**src/rtl/point_unpacker_if.sv**
```systemverilog
// Word-in / point-out bus of the point unpacker: one-shot packed word strobe
// in, one-point-per-handshake valid/ready stream plus FIFO status out.
interface point_unpacker_if #(
  parameter int POINTS_PER_WORD = 4,
  parameter int POINT_W         = 128,
  parameter int FIFO_DEPTH      = 2
);
  localparam int WORD_W = POINTS_PER_WORD * POINT_W;
  localparam int LW     = $clog2(FIFO_DEPTH) + 1;

  logic [WORD_W-1:0]  packed_data;
  logic               packed_valid;
  logic [POINT_W-1:0] point_data;
  logic               point_valid;
  logic               point_ready;
  logic               point_last;
  logic               overflow;
  logic [LW-1:0]      fifo_level;

  modport master (
    output packed_data, packed_valid, point_ready,
    input  point_data, point_valid, point_last, overflow, fifo_level
  );

  modport slave (
    input  packed_data, packed_valid, point_ready,
    output point_data, point_valid, point_last, overflow, fifo_level
  );
endinterface

```
**src/rtl/point_unpacker.sv**
```systemverilog
// Buffers packed point-cloud words in a small FIFO and streams their points
// one lane per handshake. Optional drop counter: define UNPACK_DROP_CNT_EN.
//
// state    | meaning
// S_IDLE   | word FIFO empty, point_valid low
// S_STREAM | head word present, lane idx_q presented on point_data
module point_unpacker #(
  parameter int POINTS_PER_WORD = 4,
  parameter int POINT_W         = 128,
  parameter int FIFO_DEPTH      = 2
) (
  input  logic            clk,
  input  logic            reset,
  point_unpacker_if.slave bus
`ifdef UNPACK_DROP_CNT_EN
  ,
  output logic [15:0]     drop_count
`endif
);
  localparam int WORD_W = POINTS_PER_WORD * POINT_W;
  localparam int AW     = $clog2(FIFO_DEPTH);
  localparam int LW     = $clog2(FIFO_DEPTH) + 1;
  localparam int IW     = (POINTS_PER_WORD > 1) ? $clog2(POINTS_PER_WORD) : 1;

  typedef enum logic {S_IDLE, S_STREAM} state_t;

  state_t             state_q, state_d;
  logic [AW-1:0]      wr_ptr_q, wr_ptr_d;
  logic [AW-1:0]      rd_ptr_q, rd_ptr_d;
  logic [LW-1:0]      level_q, level_d;
  logic [IW-1:0]      idx_q, idx_d;
  logic               overflow_q, overflow_d;

  logic [WORD_W-1:0]  mem_q [FIFO_DEPTH];
  logic [WORD_W-1:0]  head_word;
  logic [POINT_W-1:0] lanes [POINTS_PER_WORD];

  logic full;
  logic streaming;
  logic handshake;
  logic last_lane;
  logic retire;
  logic wr_en;
  logic drop;

  always_comb begin
    full      = (level_q == LW'(FIFO_DEPTH));
    streaming = (state_q == S_STREAM);
    handshake = streaming && bus.point_ready;
    last_lane = (idx_q == IW'(POINTS_PER_WORD - 1));
    retire    = handshake && last_lane;
    // a full FIFO still accepts a word when the head retires in the same cycle
    wr_en     = bus.packed_valid && (!full || retire);
    drop      = bus.packed_valid && full && !retire;
  end

  always_comb begin
    state_d    = state_q;
    wr_ptr_d   = wr_ptr_q;
    rd_ptr_d   = rd_ptr_q;
    level_d    = level_q;
    idx_d      = idx_q;
    overflow_d = drop;

    if (handshake) begin
      idx_d = last_lane ? '0 : idx_q + 1'b1;
    end
    if (wr_en) begin
      wr_ptr_d = wr_ptr_q + 1'b1;
    end
    if (retire) begin
      rd_ptr_d = rd_ptr_q + 1'b1;
    end

    case ({wr_en, retire})
      2'b10:   level_d = level_q + 1'b1;
      2'b01:   level_d = level_q - 1'b1;
      default: level_d = level_q;
    endcase

    case (state_q)
      S_IDLE: begin
        if (wr_en) begin
          state_d = S_STREAM;
        end
      end
      S_STREAM: begin
        if (retire && !wr_en && (level_q == LW'(1))) begin
          state_d = S_IDLE;
        end
      end
      default: state_d = S_IDLE;
    endcase
  end

  always_ff @(posedge clk) begin
    if (reset) begin
      state_q    <= S_IDLE;
      wr_ptr_q   <= '0;
      rd_ptr_q   <= '0;
      level_q    <= '0;
      idx_q      <= '0;
      overflow_q <= 1'b0;
    end else begin
      state_q    <= state_d;
      wr_ptr_q   <= wr_ptr_d;
      rd_ptr_q   <= rd_ptr_d;
      level_q    <= level_d;
      idx_q      <= idx_d;
      overflow_q <= overflow_d;
    end
  end

  // Storage is left unreset; the pointers alone decide what is live.
  always_ff @(posedge clk) begin
    if (wr_en && !reset) begin
      mem_q[wr_ptr_q] <= bus.packed_data;
    end
  end

  assign head_word = mem_q[rd_ptr_q];

  for (genvar k = 0; k < POINTS_PER_WORD; k++) begin : g_lane
    assign lanes[k] = head_word[k*POINT_W +: POINT_W];
  end

  assign bus.point_valid = streaming;
  assign bus.point_data  = streaming ? lanes[idx_q] : '0;
  assign bus.point_last  = streaming && last_lane;
  assign bus.overflow    = overflow_q;
  assign bus.fifo_level  = level_q;

`ifdef UNPACK_DROP_CNT_EN
  logic [15:0] drop_cnt_q, drop_cnt_d;

  always_comb begin
    drop_cnt_d = drop_cnt_q;
    if (drop && (drop_cnt_q != 16'hFFFF)) begin
      drop_cnt_d = drop_cnt_q + 16'd1;
    end
  end

  always_ff @(posedge clk) begin
    if (reset) begin
      drop_cnt_q <= '0;
    end else begin
      drop_cnt_q <= drop_cnt_d;
    end
  end

  assign drop_count = drop_cnt_q;
`endif

endmodule

```
**src/flat_wrapper.sv**
```systemverilog
// flat-port wrapper written by rule: the top's interface ports become plain ports
module point_unpacker_flat 
#(
  parameter int POINTS_PER_WORD = 4,
  parameter int POINT_W         = 128,
  parameter int FIFO_DEPTH      = 2
)
  (clk, reset, bus_packed_data, bus_packed_valid, bus_point_ready, bus_point_data, bus_point_valid, bus_point_last, bus_overflow, bus_fifo_level);
  point_unpacker_if #(.POINTS_PER_WORD(POINTS_PER_WORD), .POINT_W(POINT_W), .FIFO_DEPTH(FIFO_DEPTH)) bus_i ();
  input  logic clk;
  input  logic reset;
  input wire logic [$bits(bus_i.packed_data)-1:0] bus_packed_data;
  input wire logic [$bits(bus_i.packed_valid)-1:0] bus_packed_valid;
  input wire logic [$bits(bus_i.point_ready)-1:0] bus_point_ready;
  output wire logic [$bits(bus_i.point_data)-1:0] bus_point_data;
  output wire logic [$bits(bus_i.point_valid)-1:0] bus_point_valid;
  output wire logic [$bits(bus_i.point_last)-1:0] bus_point_last;
  output wire logic [$bits(bus_i.overflow)-1:0] bus_overflow;
  output wire logic [$bits(bus_i.fifo_level)-1:0] bus_fifo_level;
  assign bus_i.packed_data = bus_packed_data;
  assign bus_i.packed_valid = bus_packed_valid;
  assign bus_i.point_ready = bus_point_ready;
  assign bus_point_data = bus_i.point_data;
  assign bus_point_valid = bus_i.point_valid;
  assign bus_point_last = bus_i.point_last;
  assign bus_overflow = bus_i.overflow;
  assign bus_fifo_level = bus_i.fifo_level;
  point_unpacker #(.POINTS_PER_WORD(POINTS_PER_WORD), .POINT_W(POINT_W), .FIFO_DEPTH(FIFO_DEPTH)) u_core (.clk(clk), .reset(reset), .bus(bus_i));
endmodule
```
**config.mk**
```make
export PLATFORM = asap7
export DESIGN_NAME = point_unpacker_flat
export DESIGN_NICKNAME = d
export VERILOG_FILES = /design/src/rtl/point_unpacker_if.sv /design/src/rtl/point_unpacker.sv /design/src/flat_wrapper.sv
export SDC_FILE = /design/constraint.sdc
export NUM_CORES = 1
export LEC_CHECK = 0
export ABC_CLOCK_PERIOD_IN_PS = 440
export BUFFER_PORTS_ARGS = -buffer_cell BUFx2_ASAP7_75t_R
export CAP_MARGIN = 20
export CORE_UTILIZATION = 40
export CORNER = TC
export DETAILED_ROUTE_END_ITERATION = 8
export SLEW_MARGIN = 10
export SYNTH_ARGS = -nofsm -noshare
export SYNTH_HDL_FRONTEND = slang
export SYNTH_SLANG_ARGS = --single-unit
export TNS_END_PERCENT = 10
```
**constraint.sdc**
```tcl
# times in ps, capacitances in fF
create_clock -name clk -period 440 [get_ports clk]
set_input_delay 44 -clock clk [delete_from_list [all_inputs] [get_ports clk]]
set_output_delay 44 -clock clk [all_outputs]
set_load 2 [all_outputs]
```
* After elaboration in Yosys (flattened, before gate mapping) *
Memories as Yosys holds them, arrays and structs flattened. A register that Yosys moved wholly into a read port is not among the register bits.
Cells that the tools add are included.

cells by class
  add/subtract/negate cells = 5
  shift operators = 0
  mux-type cells = 13
  bitwise gates (word level) = 2
  magnitude comparators = 1
  multiply operators = 0
  eq/ne operators = 5
  div/mod/pow operators = 0
  reduce and logical (&&, ||, !) cells = 15

operator list
  cell                                                       number
  two-way mux 128 bit                                        3
  binary-select mux 128 bit (select 2 bit)                   1
  logical AND 1 bit                                          9
  == test 2 bit (second input constant)                      3
  two-way mux 1 bit                                          6
  adder 2 x 1 -> 2 bit (second input constant)               2
  == test 2 x 1 -> 1 bit (second input constant)             2
  logical NOT 1 bit                                          4
  one-hot mux 2 bit (2 select lines)                         1
  greater-or-equal comparator 3 bit (second input constant)  1
  NOT 2 -> 3 bit                                             1
  adder 1 bit (second input constant)                        2
  two-way mux 2 bit                                          1
  one-hot mux 1 bit (2 select lines)                         1
  nonzero test 2 bit                                         1
  subtractor 2 x 1 -> 2 bit (second input constant)          1
  logical OR 1 bit                                           1
  NOT 1 bit                                                  1

word-level totals
  output and inout bits = 133
  latch bits = 0
  ROM bits = 0
  memories = 1
  memory bits (writable) = 1024
  input bits = 516
  register bits after elaboration = 8

memories
  name          depth  bits a word  rd ports  clocked after Yosys merged registers in  wr ports  RTL line              text
  u_core.mem_q  2      512          1         1                                        1         point_unpacker.sv:34  logic [WORD_W-1:0] mem_q [FIFO_DEPTH];

* Depth between registers and ports, before layout *
Gate-level depths: netlist of the first run.

  depth in word-level cells = 9
  depth in mapped cells = 8

* Worst setup path after synthesis of the first run *
No wires, ideal clock.

  path kind = flip-flop to output port
  from = reg (tool-made name)
  to = out bus_point_data[107]
  buffers on the path = 4
  cell stages (with the launch flop) = 9
  arrival = 259.7 ps
  setup slack = 136.3 ps
  required time = 396.0 ps
  cell sequence = DFFHQNx1 -> BUFx2 -> BUFx2 -> BUFx2 -> BUFx2 -> NOR2x1 -> AO21x1 -> AO21x1 -> OA21x2

RTL lines
  element    RTL line            text
  to (decl)  flat_wrapper.sv:15  output wire logic [$bits(bus_i.point_data)-1:0] bus_point_data;

==> key figures, run 1 <==
Placement
  • GP Congestion: 0.557
  • Placed cell count: 6,811
  • Post-DP HPWL: 14.2 mm
  • Worst slack, placed: 63.9 ps
  • Port Buffers: ~650

STA
  • Clk_skew: a little under 10 ps
  • Final Slew Violations: 0
  • Worst-Margin Slew: 319 ps
  • Setup TNS: -177 ps
  • Worst Slack Setup Final: -8.75 ps
  • Max Freq: 2230 MHz
  • Fin. Hold Viols: 0
  • Min cycle time layout: 449 ps
  • Min Hold Slack: 9.11 ps
  • Rel. slew slack: 0.331%
  • Number of setup violations in the final report: between 50 and 60
  • RSZ-0062 raised after global routing: yes
  • Fin crit share: 102%

Synth
  • Mean Syn Cell Area: 0.141 um2
  • Flops & latches, synth: 1,033
  • Synth top area share: approximately 34%
  • Post-synthesis net count: 6,717
  • Area contributors post-synth: DFFHQNx1 (34%), AO211x2 (27%), OA21x2 (13%), AO21x1 (5.2%), INVx1 (5.2%)
  • Post-Synthesis Cells: 6,201
  • Synth area leader: DFFHQNx1
  • Cell Area, Synth: 875 um2
  • Netlist cell types: 26
  • Seq/Total Area, Yosys: 34.4%
  • Synth warn: 1

Clock network
  • Root buffer cell: BUFx16f
  • CTS Buf Count: 60
  • Clk slew on worst S/H paths: 16 ps
  • CTS tree: done
  • Clock sinks: 1,033
  • Worst-Skew Late Latency: around 96 ps
  • Htree depth: 2
  • Longest Clk Path Bufs: 3

Drt
  • Initial DRT Pass Iterations: 4
  • M4 Wirelength: 2.12 mm
  • WL M2: 9.34 mm
  • Wire length per cell: 2.74 um
  • Final wirelength: 23.7 mm
  • Vias: 65.7k
  • Iter 0 DRT Violations: 970
  • M3 routed WL: 11.5 mm
  • Antenna Nets Post-Route: 0
  • Vias per inst: ~7.6
  • DRC: 0

Cells and area
  • Nets: 8,677
  • P&R area growth vs syn: 24.2%
  • Post-Layout Cell Count: between 8k and 9k
  • Share of cells above drive strength 1: a little over 60%
  • Diode count: 0

Floorplan
  • Row count: 172
  • Core area: 2170 um2
  • Starting Density: 40.3%
  • Die Y: 48.8 um
  • Io pins: 649
  • Die boundary width: 48.8 um
  • DIE AREA: 2380 um2

Pwr
  • Clk network pwr share: 28.2%
  • PwrDens: 9070 nW/um2
  • Internal: 7.33 mW
  • Leakage: 1010 nW
  • Sw frac: 25.7%
  • Sequential power share: ~45%
  • Combinational power share: 27.0%
  • VDD IR max: 0.00475 V
  • Switching pwr: 2.53 mW
  • Final Power: just under 10 mW

GRT
  • Gr ovfl total: 0
  • GR Util M3: a little under a quarter
  • Most crowded layer after global routing: M2
  • Largest net degree at the start of global routing: 165
  • First-pass GRT wire length: between 30 and 40 mm
  • GR Util M2: 27.0%
  • Gr usage total: 11.3%
  • GR Util M4: 2.60%
  • Vias in the first global route: 58.3k

Worst setup path
  • Crit Path Max Fanout: 29
  • WS Path Type: flip-flop to output pin
  • Worst setup EP type: output pin
  • Critical Path AT: 405 ps
  • Worst EP required: about 400 ps
  • Crit path launch type: flip-flop

Run status
  • Outcome: finished with violations
  • Failing checks: negative setup slack

Hold path
  • Hold WC Path Type: input pin to flip-flop

Flow run
  • Max_cap viols: 0
[synthesized netlist by cell type (all sizes together)]
cell,n
AND4,3
NAND2,257
DFFHQN,1033
AND5,1
AOI211,1
OR3,2
XNOR2,1
OAI21,1
XOR2,1
AO21,518
OA211,256
AND2,9
NOR2,260
AND3,3
OR4,1
BUF,640
OA31,1
INV,1033
OR2,1
AOI21,3
AO211,1024
OA21,1152
[kinds of logic (layout without fill, tap and decap cells)]
kind of cell	Yosys count	in the layout	synth area share [%]
DFF	1033	1033	34.4
AOI/OAI and AO/OA	2956	2956	49.4
and+or+nand+nor	537	537	5.38
buffers and inverters	1673	3680	10.7
xor gates and xnor gates	2	2	0.0367
[layer usage]
| layer | vias up | part of all wire, % |
|---|---|---|
| M2 | 36600 | 39 |
| M4 | 529 | 9.0 |
| M5 | 6 | 2.8 |
| M6 | 2 | 0.0042 |
| M3 | 3444 | 49 |
| M1 | 25100 | - |
| M7 | - | 0.0085 |
[flip-flops by register name, summed over array words and instances, names as in the netlist, named ones only]
| name | flops |
|---|---|
| u_core.bus.overflow | 1 |
| u_core.wr_ptr_q | 1 |
| u_core.rd_ptr_q | 1 |
| u_core.bus.point_valid | 1 |
| u_core.idx_q | 2 |
| u_core.bus.fifo_level | 2 |
| u_core.mem_q | 1024 |
[placed cells by master (no fill, tap or decap), drive strengths merged, types with 3 or more instances in the layout]
master,netlist,routed
AND2,9,9
AND3,3,3
AND4,3,3
AO21,518,518
AO211,1024,1024
AOI21,3,3
BUF,640,2641
CKINVDC,0,3
DFFHQN,1033,1033
INV,1033,1036
NAND2,257,257
NOR2,260,260
OA21,1152,1152
OA211,256,256
[worst max-delay path: stages, from the launching register on]
cell,delay (ps)
DFFHQNx3,71
BUFx6f,27
BUFx4f,30
BUFx16f,29
OA211x2,49
AO21x1,23
OA21x2,24
BUFx2,21
[final cells by class]
type | count | area [um2]
Clock buffer | 103 | 34.2
Clock inverter | 6 | 1.37
Fill cell | 9827 | 1080
Inverter | 1033 | 45.2
Multi-Input combinational cell | 3495 | 481
Sequential cell | 1033 | 301
Tap cell | 431 | 12.6
Timing Repair Buffer | 2538 | 211
[per-stage QoR]
stage / area [um2] / utilization (%)
after detailed placement: 910 / 41.9
after floorplan: 875 / -
after global placement: 910 / 41.9
final: 1090 / 50.1
after CTS: 1060 / 48.9
after global routing: 1090 / 50.1
[power by group through the flow]
stage | registers [mW] | clock network, mW | logic [mW]
after detailed placement | 4.51 | 0 | 2.36
after global placement | 4.50 | 0 | 2.35
after global routing | 4.45 | 2.88 | 2.79
after CTS | 4.42 | 2.80 | 2.59
final | 4.42 | 2.78 | 2.66
after floorplan | 4.47 | 0 | 2.00
[timing repair]
item / CTS / global route
gates resized for setup: 186 / 62
setup buffers: 11 / 16
setup endpoints to repair: 128 / 145
hold buffers: 1392 / 264
pin swaps: 53 / 28
hold endpoints to repair: 1033 / 262
gates cloned: 23 / 10
[worst paths after layout]
path / from / end / slack [ps] / cells after the start
hold / removal: bus_packed_data[419] / u_core.mem_q[1][419] / 9 / 4
setup reg to reg: u_core.idx_q[0] / u_core.mem_q[1][12] / -8 / 8
setup / recovery: flip-flop / bus_point_data[46] / -9 / 7
hold reg to reg: u_core.bus.point_valid / u_core.bus.point_valid / 66 / 1
(Power assumes the default switching activity.)
==> inputs of run 2 (changes only) <==
--- a/config.mk
+++ b/config.mk
@@ -5,9 +5,11 @@
 export SDC_FILE = /design/constraint.sdc
 export NUM_CORES = 1
 export LEC_CHECK = 0
+export ABC_AREA = 1
 export ABC_CLOCK_PERIOD_IN_PS = 440
 export BUFFER_PORTS_ARGS = -buffer_cell BUFx2_ASAP7_75t_R
 export CAP_MARGIN = 20
+export CORE_ASPECT_RATIO = 1.2
 export CORE_UTILIZATION = 40
 export CORNER = TC
 export DETAILED_ROUTE_END_ITERATION = 8
==> key figures, run 2 <==
Pwr
  • VDD IR max: ~0.0053 V
  • Internal: 7.42 mW
  • Switching pwr: 2.79 mW
  • Clk network pwr share: 25.4%
  • Combinational power share: 28.4%
  • Sw frac: 27.3%
  • Leakage: 890 nW
  • PwrDens: 10,700 nW/um2
  • Sequential power share: between 40% and 50%

Worst setup path
  • Critical Path AT: 426 ps
  • Worst EP required: 396 ps
  • R2R setup slack: -0.9 ps
  • R2r endpoint: u_core.mem_q[1][400]
  • Worst R2R Path Depth: 9
  • Crit Path Max Fanout: 37
  • Crit path launch type: flip-flop
  • Worst path max stage delay: between 70 and 80 ps
  • CP cell instances: BUFx6f > INVx8 > BUFx6f > AO21x1 > AOI21x1 > OAI21x1 > AOI21x1 > BUFx3
  • Worst setup EP type: output pin
  • Worst path bufs/invs: 4
  • Slowest-stage cell, CP: DFFHQNx3
  • FF-to-FF Start: u_core.idx_q[1]
  • WS Path Type: flip-flop to output pin
  • Largest delay share family, worst path: buffers and inverters

Drt
  • Vias: 57.2k
  • Vias per inst: ~7
  • Initial DRT Pass Iterations: 4
  • Final wirelength: 20.0 mm
  • M3 routed WL: 9.92 mm
  • WL M2: 7.72 mm
  • Antenna Nets Post-Route: 0
  • Wire length per cell: between 2 and 2.5 um
  • M4 Wirelength: ~1.7 mm
  • Iter 0 DRT Violations: around 620
  • DRC: 0

Placement
  • GP Congestion: 0.555
  • Post-DP HPWL: 12.2 mm
  • Port Buffers: 648
  • Placed cell count: 6,402
  • Worst slack, placed: between 60 and 70 ps

Synth
  • Area contributors post-synth: DFFHQNx1 (41%), NOR2x1 (11%), NAND2x1 (9.3%), OA21x2 (7.5%), AOI21x1 (6.3%)
  • Mean Syn Cell Area: 0.129 um2
  • Cell Area, Synth: 728 um2
  • Synth warn: 1
  • Seq/Total Area, Yosys: approximately two fifths
  • Netlist cell types: 27
  • Synth top area share: ~41%
  • Synth area leader: DFFHQNx1
  • Most common cell in the synthesized netlist: DFFHQNx1
  • Synth Flop Type: DFFHQNx1
  • Post-Synthesis Cells: 5,622
  • Share of flip-flops with an asynchronous set or reset: 0%
  • Synth top cells by count: DFFHQNx1 (1,033), NOR2x1 (880), NAND2x1 (775)
  • Post-synthesis net count: 6,138
  • Flops & latches, synth: ~1.0k

Flow run
  • Max_cap viols: 0

STA
  • Min cycle time layout: 470 ps
  • Fin. Hold Viols: 0
  • Worst-Margin Slew: 253 ps
  • Worst Slack Setup Final: -30.1 ps
  • Min Hold Slack: between 6 and 7 ps
  • Final Slew Violations: 0
  • Number of setup violations in the final report: 25
  • Clk_skew: 12.1 ps
  • Fin crit share: 107%
  • Setup TNS: -419 ps
  • Max Freq: 2130 MHz
  • RSZ-0062 raised after global routing: yes
  • Rel. slew slack: 20.9%

GRT
  • First-pass GRT wire length: roughly 28 mm
  • Gr usage total: 11.0%
  • Largest net degree at the start of global routing: 92
  • Vias in the first global route: 50.7k
  • Gr ovfl total: 0

Cells and area
  • Most common cell after layout, fill and taps aside: BUFx2
  • Diode count: 0
  • Max reg flops: roughly 1.0k
  • Commonest cells after routing, fill and taps aside: BUFx2 (2,319), DFFHQNx1 (1,029), NOR2x1 (878), NAND2x1 (769), OA21x2 (535)
  • Post-Layout Cell Count: 8,359
  • Final core utilization: between 50 and 60%
  • Nets: 8,398
  • P&R area growth vs syn: 31.5%
  • Share of cells above drive strength 1: 49.3%
  • Largest Register: u_core.mem_q
  • Fillers: 9,115

Floorplan
  • Die Y: 48.7 um
  • Row count: between 150 and 200
  • Core area: 1810 um2
  • Die boundary width: 40.9 um
  • Starting Density: 40.3%
  • DIE AREA: 1990 um2
  • Io pins: 649

Hold path
  • Hold Path Origin: bus_packed_data[67]
  • Hold depth: 4
  • Hold WC Path Type: input pin to flip-flop
  • Hold endpoint: u_core.mem_q[0][67]

Clock network
  • Clock sinks: about 1.0k
  • Worst-Skew Late Latency: 97 ps
  • CTS Buf Count: 56
  • Htree depth: 2
  • Root buffer cell: BUFx16f
  • CTS tree: done
  • Longest Clk Path Bufs: 3
  • Clk slew on worst S/H paths: 17 ps

Run status
  • Failing checks: negative setup slack
  • Outcome: finished with violations
[run 2: final cells by class]
| cell class | instances | area [um2] | share of cell area (%) |
|---|---|---|---|
| clock buffer | 93 | 30.9 | 3.22 |
| clock inverter | 11 | 1.55 | 0.162 |
| inverter | 286 | 13.1 | 1.37 |
| multi-input combinational | 3875 | 383 | 40.0 |
| sequential | 1033 | 301 | 31.5 |
| tap | 431 | 12.6 | 1.31 |
| timing repair buffer | 2629 | 215 | 22.4 |
| timing repair inverter | 1 | 0.146 | 0.0152 |
[run 2: how the worst max path moves through the flow]
stage | from | endpoint | slack [ps] | cells past startpoint
finish | u_core.idx_q[0] | bus_point_data[97] | -30 | 8
global route | u_core.idx_q[0] | bus_point_data[97] | -65 | 8
CTS | u_core.idx_q[0] | bus_point_data[17] | -16 | 7
detailed placement | u_core.idx_q[1] | bus_point_data[19] | 63 | 7
global placement | u_core.idx_q[1] | bus_point_data[19] | 67 | 7
floorplan | u_core.bus.fifo_level[0] | u_core.mem_q[1][445] | 152 | 8
[run 2: metal layers]
metal	GRT usage [%]	vias to the layer above
M5	2.66	2
M7	0	-
M1	-	22700
M2	25.6	31400
M4	2.53	504
M3	22.9	2688
M6	0	0
[run 2: power groups by stage]
| stage | Clock, mW | Combinational (mW) | Sequential [mW] |
|---|---|---|---|
| after floorplan | 0 | 2.20 | 4.75 |
| after global placement | 0 | 2.49 | 4.80 |
| after detailed placement | 0 | 2.51 | 4.81 |
| after CTS | 2.62 | 2.79 | 4.72 |
| after global routing | 2.70 | 3.04 | 4.76 |
| final | 2.60 | 2.90 | 4.71 |
[run 2: cells by family after synthesis]
family / after synthesis / synth area share [%]
AOI/OAI and AO/OA: 1696 / 26.0
and+or+nand+nor: 2179 / 26.3
DFF: 1033 / 41.4
buffers and inverters: 714 / 6.31
[run 2: worst reg2reg max path: stages (launching register included)]
cell      delay, ps
DFFHQNx3         75
BUFx6f           27
NOR2x2           25
BUFx3            27
NAND2x2          20
AO21x2           54
BUFx10           49
NAND2x1         112
OAI21x1          18
BUFx2            27
[run 2: repair_timing]
action / CTS / global route
cloned: 6 / 37
setup endpoints to repair: 130 / 131
hold buffers: 1307 / 454
endpoints found under the hold margin: 1033 / 403
setup buffers: 9 / 41
gates resized for setup: 127 / 222
pin swaps: 22 / 84
[run 2: stage by stage]
| stage | instance area (um2) | total power, mW |
|---|---|---|
| after floorplan | 728 | 6.95 |
| after global placement | 771 | 7.29 |
| after detailed placement | 771 | 7.32 |
| after CTS | 905 | 10.1 |
| after global routing | 957 | 10.5 |
| final | 957 | 10.2 |
==> inputs of run 3 (changes only) <==
--- a/config.mk
+++ b/config.mk
@@ -13,6 +13,9 @@
 export CORE_UTILIZATION = 40
 export CORNER = TC
 export DETAILED_ROUTE_END_ITERATION = 8
+export RECOVER_POWER = 50
+export SETUP_SLACK_MARGIN = 50.0
+export SKIP_CTS_REPAIR_TIMING = 1
 export SLEW_MARGIN = 10
 export SYNTH_ARGS = -nofsm -noshare
 export SYNTH_HDL_FRONTEND = slang
==> key figures, run 3 (synthesis results as in run 2) <==
Clock network
  • Clk slew on worst S/H paths: 21 ps
  • Htree depth: 2
  • CTS Buf Count: 56
  • Root buffer cell: BUFx16f
  • Clock sinks: 1,033
  • Worst-Skew Late Latency: 97 ps
  • Longest Clk Path Bufs: 3
  • CTS tree: done

Cells and area
  • Commonest cells after routing, fill and taps aside: BUFx2 (1,887), DFFHQNx1 (1,029), NOR2x1 (878), NAND2x1 (769), OA21x2 (535)
  • Post-Layout Cell Count: roughly 7.9k
  • Largest Register: u_core.mem_q
  • Final core utilization: 51.3%
  • Fillers: 9,090
  • P&R area growth vs syn: 27.3%
  • Share of cells above drive strength 1: 46.2%
  • Diode count: 0
  • Most common cell after layout, fill and taps aside: BUFx2
  • Max reg flops: 1,024
  • Nets: 7,939
  • Sequential cell area: 301 um2
  • Area of the multi-input gates: 385 um2

Worst setup path
  • WS Path Type: flip-flop to output pin
  • Worst path bufs/invs: 3
  • Slowest-stage cell, CP: DFFHQNx3
  • Crit Path Max Fanout: 50
  • Largest delay share family, worst path: buffers and inverters
  • Worst path depth: 7
  • Critical path endpoint: bus_point_data[121]
  • CP cell instances: BUFx16f > BUFx12f > AND2x2 > AOI211x1 > NOR2x1 > AOI21x1 > BUFx2
  • FF-to-FF Start: u_core.idx_q[1]
  • Worst setup EP type: output pin
  • Worst R2R Path Depth: 7
  • Critical Path AT: 403 ps
  • R2R setup slack: about 26 ps
  • R2r endpoint: u_core.mem_q[1][268]
  • Crit path launch type: flip-flop
  • Worst path max stage delay: 85 ps
  • Worst EP required: 396 ps

Pwr
  • Sequential power share: a little under half
  • Combinational power share: 27.6%
  • Sw frac: 27.3%
  • Internal: 7.34 mW
  • Switching pwr: 2.76 mW
  • PwrDens: between 10,000 and 15,000 nW/um2
  • Clk network pwr share: 25.7%
  • Leakage: 853 nW
  • VDD IR max: 0.00525 V

GRT
  • Gr ovfl total: 0
  • Gr usage total: 10.3%
  • Largest net degree at the start of global routing: 92
  • First-pass GRT wire length: between 20 and 30 mm
  • Vias in the first global route: 43.2k

STA
  • Setup TNS: -20.4 ps
  • Fin crit share: 101%
  • Min Hold Slack: -28.6 ps
  • RSZ-0062 raised after global routing: yes
  • Number of setup violations in the final report: 10
  • Final Slew Violations: 0
  • Clk_skew: 12.5 ps
  • Worst-Margin Slew: 235 ps
  • Rel. slew slack: 26.7%
  • Worst Slack Setup Final: -6.58 ps
  • Fin. Hold Viols: between 100 and 150
  • Min cycle time layout: 447 ps
  • Max Freq: between 2000 and 2500 MHz

Floorplan
  • Io pins: 649
  • DIE AREA: between 1500 and 2000 um2
  • Core area: 1810 um2
  • Row count: 172
  • Die Y: 48.7 um
  • Starting Density: 40.3%
  • Die boundary width: 40.9 um

Placement
  • Port Buffers: roughly 650
  • Placed cell count: 6,402
  • GP Congestion: 0.555
  • Post-DP HPWL: 12.2 mm
  • Worst slack, placed: 62.7 ps

Drt
  • Vias: 54.7k
  • DRC: 0
  • Antenna Nets Post-Route: 0
  • Initial DRT Pass Iterations: 5
  • Iter 0 DRT Violations: 617
  • Wire length per cell: 2.47 um
  • Final wirelength: 19.5 mm
  • Vias per inst: roughly 6.9

Flow run
  • Max_cap viols: 0

Hold path
  • Hold Path Origin: bus_packed_data[233]
  • Hold WC Path Type: input pin to flip-flop

Run status
  • Outcome: finished with violations
  • Failing checks: negative hold slack, negative setup slack
[run 3: cell types whose count changed in the layout (fill, tap and decap cells not counted), moves of 3 or more]
cell / before / now
AND2x2: 472 / 442
AND2x4: 32 / 62
BUFx12f: 31 / 34
BUFx16f: 24 / 29
BUFx2: 2319 / 1887
BUFx24: 60 / 63
BUFx3: 160 / 139
BUFx4f: 19 / 15
BUFx6f: 65 / 57
BUFx8: 12 / 9
[run 3: final cells by class]
cell class / count / area share (%)
Clock inverter: 11 / 0.167
Sequential cell: 1033 / 32.5
Clock buffer: 93 / 3.33
Multi-Input combinational cell: 3875 / 41.5
Timing Repair inverter: 1 / 0.0126
Timing Repair Buffer: 2170 / 19.7
Inverter: 286 / 1.43
Tap cell: 431 / 1.36
[run 3: metal layers]
layer	GRT usage, %	share of wire (%)	wire [um]
M2	24.6	40	7780
M3	20.2	49	9560
M4	2.94	7.8	1520
M5	2.82	3.3	635
M6	0	0	0
M7	0	0	0
[run 3: power groups by stage]
stage	clock (mW)	sequential (mW)	combinational, mW
2_1_floorplan	0	4.75	2.20
3_3_place_gp	0	4.80	2.49
3_5_place_dp	0	4.81	2.51
4_1_cts	2.62	4.71	2.52
5_1_grt	2.70	4.76	2.93
6_report	2.59	4.72	2.79
[run 3: how the worst min path moves through the flow]
| stage | endpoint | depth (start not counted) | slack (ps) |
|---|---|---|---|
| after floorplan | u_core.mem_q[1][258] | 2 | 49 |
| after global placement | u_core.mem_q[0][290] | 2 | 65 |
| after detailed placement | u_core.mem_q[0][374] | 2 | 65 |
| after CTS | u_core.mem_q[1][387] | 3 | -57 |
| after global routing | u_core.mem_q[1][83] | 3 | -35 |
| final | u_core.mem_q[1][233] | 3 | -29 |
[run 3: worst reg2reg max path, stage delays in order (launching register included)]
cell and delay [ps]:
DFFHQNx3 79, NOR2x2 28, BUFx3 25, NAND2x1 31
AO21x2 64, BUFx16f 48, AND2x4 113, NOR2x1 10
[run 3: per-stage QoR]
| stage | hold slack, ps | total power [mW] | area, um2 |
|---|---|---|---|
| 6_report | -28.6 | 10.1 | 926 |
| 5_1_grt | -34.6 | 10.4 | 926 |
| 4_1_cts | -56.7 | 9.85 | 803 |
| 3_5_place_dp | 64.7 | 7.32 | 771 |
| 3_3_place_gp | 64.7 | 7.29 | 771 |
| 2_1_floorplan | 48.5 | 6.95 | 728 |
